==> src/rtl/fifo_pkg.sv <==
// fifo_pkg: shared types and sizing helpers for the sync_fifo_ext family
package fifo_pkg;
  typedef struct packed {
    logic overflow;
    logic underflow;
  } fifo_err_t;
  function automatic int fifo_ptr_w(int depth);
    return $clog2(depth) + 1;
  endfunction
endpackage

==> src/rtl/sync_fifo_ext_if.sv <==
// sync_fifo_ext_if: producer/consumer bus of sync_fifo_ext; master drives requests, slave is the FIFO
interface sync_fifo_ext_if import fifo_pkg::*; #(
  parameter int WIDTH = 8,
  parameter int DEPTH = 16
);
  logic flush, push, pop, clr_err;
  logic [WIDTH-1:0] data_in, data_out;
  logic data_out_valid, full, empty, almost_full, almost_empty, overflow, underflow;
  logic [fifo_ptr_w(DEPTH)-1:0] count;
  modport master (
    output flush, push, data_in, pop, clr_err,
    input  data_out, data_out_valid, full, empty, almost_full, almost_empty, count, overflow, underflow
  );
  modport slave (
    input  flush, push, data_in, pop, clr_err,
    output data_out, data_out_valid, full, empty, almost_full, almost_empty, count, overflow, underflow
  );
endinterface

==> src/rtl/fifo_mem.sv <==
// fifo_mem: storage array with one synchronous write port and one asynchronous read port, no reset
module fifo_mem #(
  parameter int WIDTH = 8,
  parameter int DEPTH = 16
) (
  input  logic                     clk,
  input  logic                     we,
  input  logic [$clog2(DEPTH)-1:0] waddr,
  input  logic [WIDTH-1:0]         wdata,
  input  logic [$clog2(DEPTH)-1:0] raddr,
  output logic [WIDTH-1:0]         rdata
);
  logic [WIDTH-1:0] mem [DEPTH];
  always_ff @(posedge clk)
    if (we) mem[waddr] <= wdata;
  assign rdata = mem[raddr];
endmodule

==> src/rtl/sync_fifo_ext.sv <==
// sync_fifo_ext: single-clock FIFO with occupancy, thresholds, sticky errors, flush
// and either first-word-fall-through or registered read output
module sync_fifo_ext import fifo_pkg::*; #(
  parameter int WIDTH    = 8,
  parameter int DEPTH    = 16,
  parameter int AF_LEVEL = DEPTH - 2,
  parameter int AE_LEVEL = 2,
  parameter bit FWFT     = 1'b1
) (
  input logic            clk,
  input logic            reset_n,
  sync_fifo_ext_if.slave bus
);
  localparam int PW = fifo_ptr_w(DEPTH);
  localparam int AW = PW - 1;
  localparam logic [PW-1:0] AF = PW'(AF_LEVEL);
  localparam logic [PW-1:0] AE = PW'(AE_LEVEL);
  if (DEPTH < 2 || (DEPTH & (DEPTH - 1)) != 0) begin : g_depth_chk
    $error("sync_fifo_ext: DEPTH must be a power of two >= 2");
  end
  if (AF_LEVEL < 0 || AF_LEVEL > DEPTH) begin : g_af_chk
    $error("sync_fifo_ext: AF_LEVEL out of range 0..DEPTH");
  end
  if (AE_LEVEL < 0 || AE_LEVEL > DEPTH) begin : g_ae_chk
    $error("sync_fifo_ext: AE_LEVEL out of range 0..DEPTH");
  end
  logic [PW-1:0] wr_ptr, rd_ptr, cnt;
  logic [WIDTH-1:0] rd_data;
  logic full, empty, push_ok, pop_ok;
  fifo_err_t err;
  // extra pointer MSB tells a full ring from an empty one
  assign full    = (wr_ptr[AW] != rd_ptr[AW]) && (wr_ptr[AW-1:0] == rd_ptr[AW-1:0]);
  assign empty   = wr_ptr == rd_ptr;
  assign pop_ok  = bus.pop & ~bus.flush & ~empty;
  assign push_ok = bus.push & ~bus.flush & (~full | pop_ok);
  always_ff @(posedge clk or negedge reset_n)
    if (!reset_n) begin
      wr_ptr <= '0;
      rd_ptr <= '0;
      cnt    <= '0;
      err    <= '0;
    end else begin
      wr_ptr        <= bus.flush ? '0 : wr_ptr + PW'(push_ok);
      rd_ptr        <= bus.flush ? '0 : rd_ptr + PW'(pop_ok);
      cnt           <= bus.flush ? '0 : cnt + PW'(push_ok) - PW'(pop_ok);
      err.overflow  <= (err.overflow & ~bus.clr_err) | (bus.push & ~bus.flush & ~push_ok);
      err.underflow <= (err.underflow & ~bus.clr_err) | (bus.pop & ~bus.flush & ~pop_ok);
    end
  assign bus.count        = cnt;
  assign bus.full         = full;
  assign bus.empty        = empty;
  assign bus.almost_full  = cnt >= AF;
  assign bus.almost_empty = cnt <= AE;
  assign bus.overflow     = err.overflow;
  assign bus.underflow    = err.underflow;
  fifo_mem #(.WIDTH(WIDTH), .DEPTH(DEPTH)) u_mem (
    .clk   (clk),
    .we    (push_ok),
    .waddr (wr_ptr[AW-1:0]),
    .wdata (bus.data_in),
    .raddr (rd_ptr[AW-1:0]),
    .rdata (rd_data)
  );
  if (FWFT) begin : g_fwft
    assign bus.data_out       = rd_data;
    assign bus.data_out_valid = ~empty;
  end else begin : g_reg
    logic [WIDTH-1:0] dout;
    logic vld;
    always_ff @(posedge clk or negedge reset_n)
      if (!reset_n) begin
        dout <= '0;
        vld  <= 1'b0;
      end else begin
        vld <= pop_ok;
        if (pop_ok) dout <= rd_data;
      end
    assign bus.data_out       = dout;
    assign bus.data_out_valid = vld;
  end
endmodule
==> src/flat_wrapper.sv <==
// flat-port wrapper written by rule: the top's interface ports become plain ports
module sync_fifo_ext_flat import fifo_pkg::*;
#(
  parameter int WIDTH    = 8,
  parameter int DEPTH    = 16,
  parameter int AF_LEVEL = DEPTH - 2,
  parameter int AE_LEVEL = 2,
  parameter bit FWFT     = 1'b1
)
  (clk, reset_n, bus_flush, bus_push, bus_data_in, bus_pop, bus_clr_err, bus_data_out, bus_data_out_valid, bus_full, bus_empty, bus_almost_full, bus_almost_empty, bus_count, bus_overflow, bus_underflow);
  sync_fifo_ext_if #(.WIDTH(WIDTH), .DEPTH(DEPTH)) bus_i ();
  input logic clk;
  input logic reset_n;
  input wire logic [$bits(bus_i.flush)-1:0] bus_flush;
  input wire logic [$bits(bus_i.push)-1:0] bus_push;
  input wire logic [$bits(bus_i.data_in)-1:0] bus_data_in;
  input wire logic [$bits(bus_i.pop)-1:0] bus_pop;
  input wire logic [$bits(bus_i.clr_err)-1:0] bus_clr_err;
  output wire logic [$bits(bus_i.data_out)-1:0] bus_data_out;
  output wire logic [$bits(bus_i.data_out_valid)-1:0] bus_data_out_valid;
  output wire logic [$bits(bus_i.full)-1:0] bus_full;
  output wire logic [$bits(bus_i.empty)-1:0] bus_empty;
  output wire logic [$bits(bus_i.almost_full)-1:0] bus_almost_full;
  output wire logic [$bits(bus_i.almost_empty)-1:0] bus_almost_empty;
  output wire logic [$bits(bus_i.count)-1:0] bus_count;
  output wire logic [$bits(bus_i.overflow)-1:0] bus_overflow;
  output wire logic [$bits(bus_i.underflow)-1:0] bus_underflow;
  assign bus_i.flush = bus_flush;
  assign bus_i.push = bus_push;
  assign bus_i.data_in = bus_data_in;
  assign bus_i.pop = bus_pop;
  assign bus_i.clr_err = bus_clr_err;
  assign bus_data_out = bus_i.data_out;
  assign bus_data_out_valid = bus_i.data_out_valid;
  assign bus_full = bus_i.full;
  assign bus_empty = bus_i.empty;
  assign bus_almost_full = bus_i.almost_full;
  assign bus_almost_empty = bus_i.almost_empty;
  assign bus_count = bus_i.count;
  assign bus_overflow = bus_i.overflow;
  assign bus_underflow = bus_i.underflow;
  sync_fifo_ext #(.WIDTH(WIDTH), .DEPTH(DEPTH), .AF_LEVEL(AF_LEVEL), .AE_LEVEL(AE_LEVEL), .FWFT(FWFT)) u_core (.clk(clk), .reset_n(reset_n), .bus(bus_i));
endmodule
==> config.mk <==
export PLATFORM = asap7
export DESIGN_NAME = sync_fifo_ext_flat
export DESIGN_NICKNAME = d
export VERILOG_FILES = /design/src/rtl/fifo_pkg.sv /design/src/rtl/sync_fifo_ext_if.sv /design/src/rtl/fifo_mem.sv /design/src/rtl/sync_fifo_ext.sv /design/src/flat_wrapper.sv
export SDC_FILE = /design/constraint.sdc
export NUM_CORES = 1
export LEC_CHECK = 0
export BUFFER_PORTS_ARGS = -buffer_cell BUFx2_ASAP7_75t_R
export CAP_MARGIN = 15
export CORE_MARGIN = 3
export CORE_UTILIZATION = 45
export CORNER = TC
export DETAILED_ROUTE_END_ITERATION = 8
export GPL_TIMING_DRIVEN = 0
export SLEW_MARGIN = 20
export SYNTH_ARGS = -nofsm -noshare
export SYNTH_HDL_FRONTEND = slang
export SYNTH_HIERARCHICAL = 1
export SYNTH_MINIMUM_KEEP_SIZE = 0
export SYNTH_SLANG_ARGS = --single-unit
==> constraint.sdc <==
# times in ps, capacitances in fF
create_clock -name clk -period 715 [get_ports clk]
set_input_delay 143 -clock clk [delete_from_list [all_inputs] [get_ports clk]]
set_output_delay 143 -clock clk [all_outputs]
set_load 2 [all_outputs]
==> summary.md <==
| Metric | Value |
|---|---|
| Drt drc | `0` |
| CP Data Arrival Time | `396 ps` |
| FP Rows | `56` |
| IO Pins | `34` |
| Share of the clock period used by the worst path | `0.753` |
| Reg2reg path depth | `13` |
| Vias in the first global route | `6743` |
| Skew final | `5.45 ps` |
| Setup crit end kind | `primary output` |
| Maxcap violations | `0` |
| DR pass1 iterations | `4` |
| DRT antenna net count | `0` |
| R2R Setup Slk | `278 ps` |
| Placed Cells | `975` |
| Worst IR drop on VDD | `0.00223 V` |
| Ys async rst share | `0.117` |
| Final Non-Filler Cells | `1007` |
| Top cell type's share of synthesized area | `0.349` |
| Number of antenna diodes | `0` |
| DR vias/cell | `7.35` |
| Starting Density | `0.460` |
| Port Buffers | `32` |
| Final Hold Viols | `0` |
| Via Count | `7404` |
| Clock Latency Late Sink | `85 ps` |
| Synth warnings | `34` |
| Worst Setup EP | `bus_data_out[4]` |
| Critical Path Source | `u_core/rd_ptr[1]` |
| Syn Inst Count | `815` |
| Pwr Density | `5440 nW/um2` |
| WP data required | `572 ps` |
| Die height | `21.4 um` |
| TritonCTS clock tree | `built` |
| Fmax | `1860 MHz` |
| Fin nets | `897` |
| Worst slew pin tran | `76.1 ps` |
| Gpl congestion | `0.591` |
| # setup viols final | `0` |
| Total gr overflow | `0` |
| Total clock sinks | `145` |
| Total power | `0.000650 W` |
| Reg-to-Reg End | `u_core/bus.count[4]` |
| Largest net degree at the start of global routing | `18` |
| Post-Route WL | `2570 um` |
| CTS H-tree lvls | `4` |
| First-pass GRT wire length | `3830 um` |
| Path category of the worst min-delay check | `in2async` |
| CTS Buf Count | `17` |
| Area Growth Syn to Fin | `11.5%` |
| Clock buffer depth | `2` |
| Crit-path max FO | `10` |
| Rel. slew slack | `0.762` |
| Total negative slack | `0 ps` |
| Area contributors post-synth | `DFFHQNx1, NAND2x1, OA21x2, OA211x2, DFFASRHQNx1` |
| Aggregate global-route resource usage | `0.0673` |
| Unique masters post-synth | `37` |
| P_leak | `120 nW` |
| Minimum clock period | `539 ps` |
| Sequential fraction of the synthesis area | `0.409` |
| Critical R2R Launch | `u_core/rd_ptr[1]` |
| Routed len/inst | `2.55 um` |
| Clock-pin slew on the worst setup and hold paths | `17 ps` |
| Status | `completed` |
| Seq cells post-synth | `145` |
| Share of layout cells above drive strength 1 | `0.404` |
| # hold bufs at CTS | `0` |
| Root Buffer | `BUFx4` |
| Post-synthesis area per instance | `0.131 um2` |
| Cts repair resizes | `0` |
| Max-slew violations | `0` |
| Startpoint Class | `flip-flop` |
| Post-synth top flop | `DFFHQNx1` |
| 1st-iter DRT viols | `178` |
| Critical path class | `reg2out` |
| Die Span X | `21.4 um` |
| Most frequent cells in the layout | `NAND2x1, DFFHQNx1, OA21x2, INVx1, OA211x2` |
| Die area | `459 um2` |
| Cell Area, Synth | `107 um2` |
| CORE AREA | `233 um2` |
| Cell taking the most area after synthesis | `DFFHQNx1` |
| RSZ-0062 raised after global routing | `no` |
| Commonest non-fill, non-tap cell in the layout | `NAND2x1` |
| Detailed placement HPWL | `1900 um` |
| Layout fillers | `1167` |
| Number of setup buffers added after CTS | `0` |
registers in the layout, summed over array words and instances, names as in the netlist:
signal / flops
u_core/bus.count: 5
u_core/bus.underflow: 1
u_core/bus.overflow: 1
u_core/u_mem/mem: 128
u_core/wr_ptr: 5
u_core/rd_ptr: 5
cell families (layout without fill, tap and decap cells):
| family | count (synthesis) | count (layout) | synth area share |
|---|---|---|---|
| and+or+nand+nor | 269 | 269 | 0.226 |
| other | 1 | 17 | 0.000408 |
| AOI/OAI and AO/OA | 224 | 224 | 0.226 |
| adders and majority gates | 1 | 1 | 0.00191 |
| buffers and inverters | 161 | 225 | 0.116 |
| xor gates and xnor gates | 14 | 14 | 0.0211 |
| DFF | 145 | 145 | 0.409 |
area by class of cell:
type                            count  area (um2)  area share
Buffer                             71        8.37      0.0701
Clock buffer                       21        4.80      0.0402
Clock inverter                     11        1.25      0.0105
Inverter                           90        4.07      0.0341
Multi-Input combinational cell    508        50.8       0.426
Sequential cell                   145        43.8       0.366
Tap cell                          112        3.27      0.0273
Tie cell                           17       0.744     0.00623
Timing Repair Buffer               32        2.33      0.0195
report_power, final:
part / total (W) / internal [W] / switching, W / leakage (nW)
Clock: 0.000258 / 0.000150 / 0.000108 / 8.58
Sequential: 0.000277 / 0.000260 / 0.0000171 / 30.3
Combinational: 0.000115 / 0.0000641 / 0.0000504 / 81.1
cells in the mapped netlist (2+ instances only):
master	count
AND2x2	17
AND3x1	13
AND5x1	3
AO21x1	30
AO21x2	8
AO32x1	2
BUFx12f	4
BUFx2	24
BUFx3	11
BUFx4f	2
BUFx6f	30
DFFASRHQNx1	17
DFFHQNx1	128
INVx1	85
INVx2	3
NAND2x1	171
NOR2x1	34
NOR3x1	2
OA211x2	65
OA21x2	98
OA33x2	16
OAI21x1	4
OR2x2	3
OR3x1	6
OR4x1	9
OR5x1	8
XNOR2x2	10
XOR2x2	3
worst min path at each step:
stage / endpoint / cells past startpoint
finish: u_core/bus.underflow / 1
global route: u_core/bus.underflow / 1
CTS: u_core/bus.underflow / 1
detailed placement: u_core/u_mem/mem[5][7] / 2
global placement: u_core/u_mem/mem[1][0] / 2
floorplan: u_core/u_mem/mem[4][5] / 2
routing by layer:
layer | part of all wire | global-route usage | up-vias | wire length (um)
M1 | - | - | 2826 | -
M2 | 0.39 | 0.151 | 4073 | 997
M3 | 0.49 | 0.136 | 445 | 1250
M4 | 0.096 | 0.0217 | 60 | 247
M5 | 0.028 | 0.0161 | 0 | 71
M6 | 0 | 0 | 0 | 0
M7 | 0 | 0 | - | 0
stage by stage:
step                      hold slack [ps]  utilization  area (um2)  setup WS [ps]
after CTS                            61.7        0.513         119            175
after floorplan                      63.9            -         108            283
final                                63.9        0.513         119            176
after global placement               65.4        0.487         113            237
after detailed placement             65.3        0.487         113            234
after global routing                 59.4        0.513         119            157
critical path, stage by stage (launching register included):
cell and delay [ps]:
DFFASRHQNx1 79, INVx1 24, BUFx3 37, BUFx2 41, OA211x2 41, OA33x2 40
AND2x2 23, BUFx2 22
No activity file was read; power rests on OpenSTA's default activity.
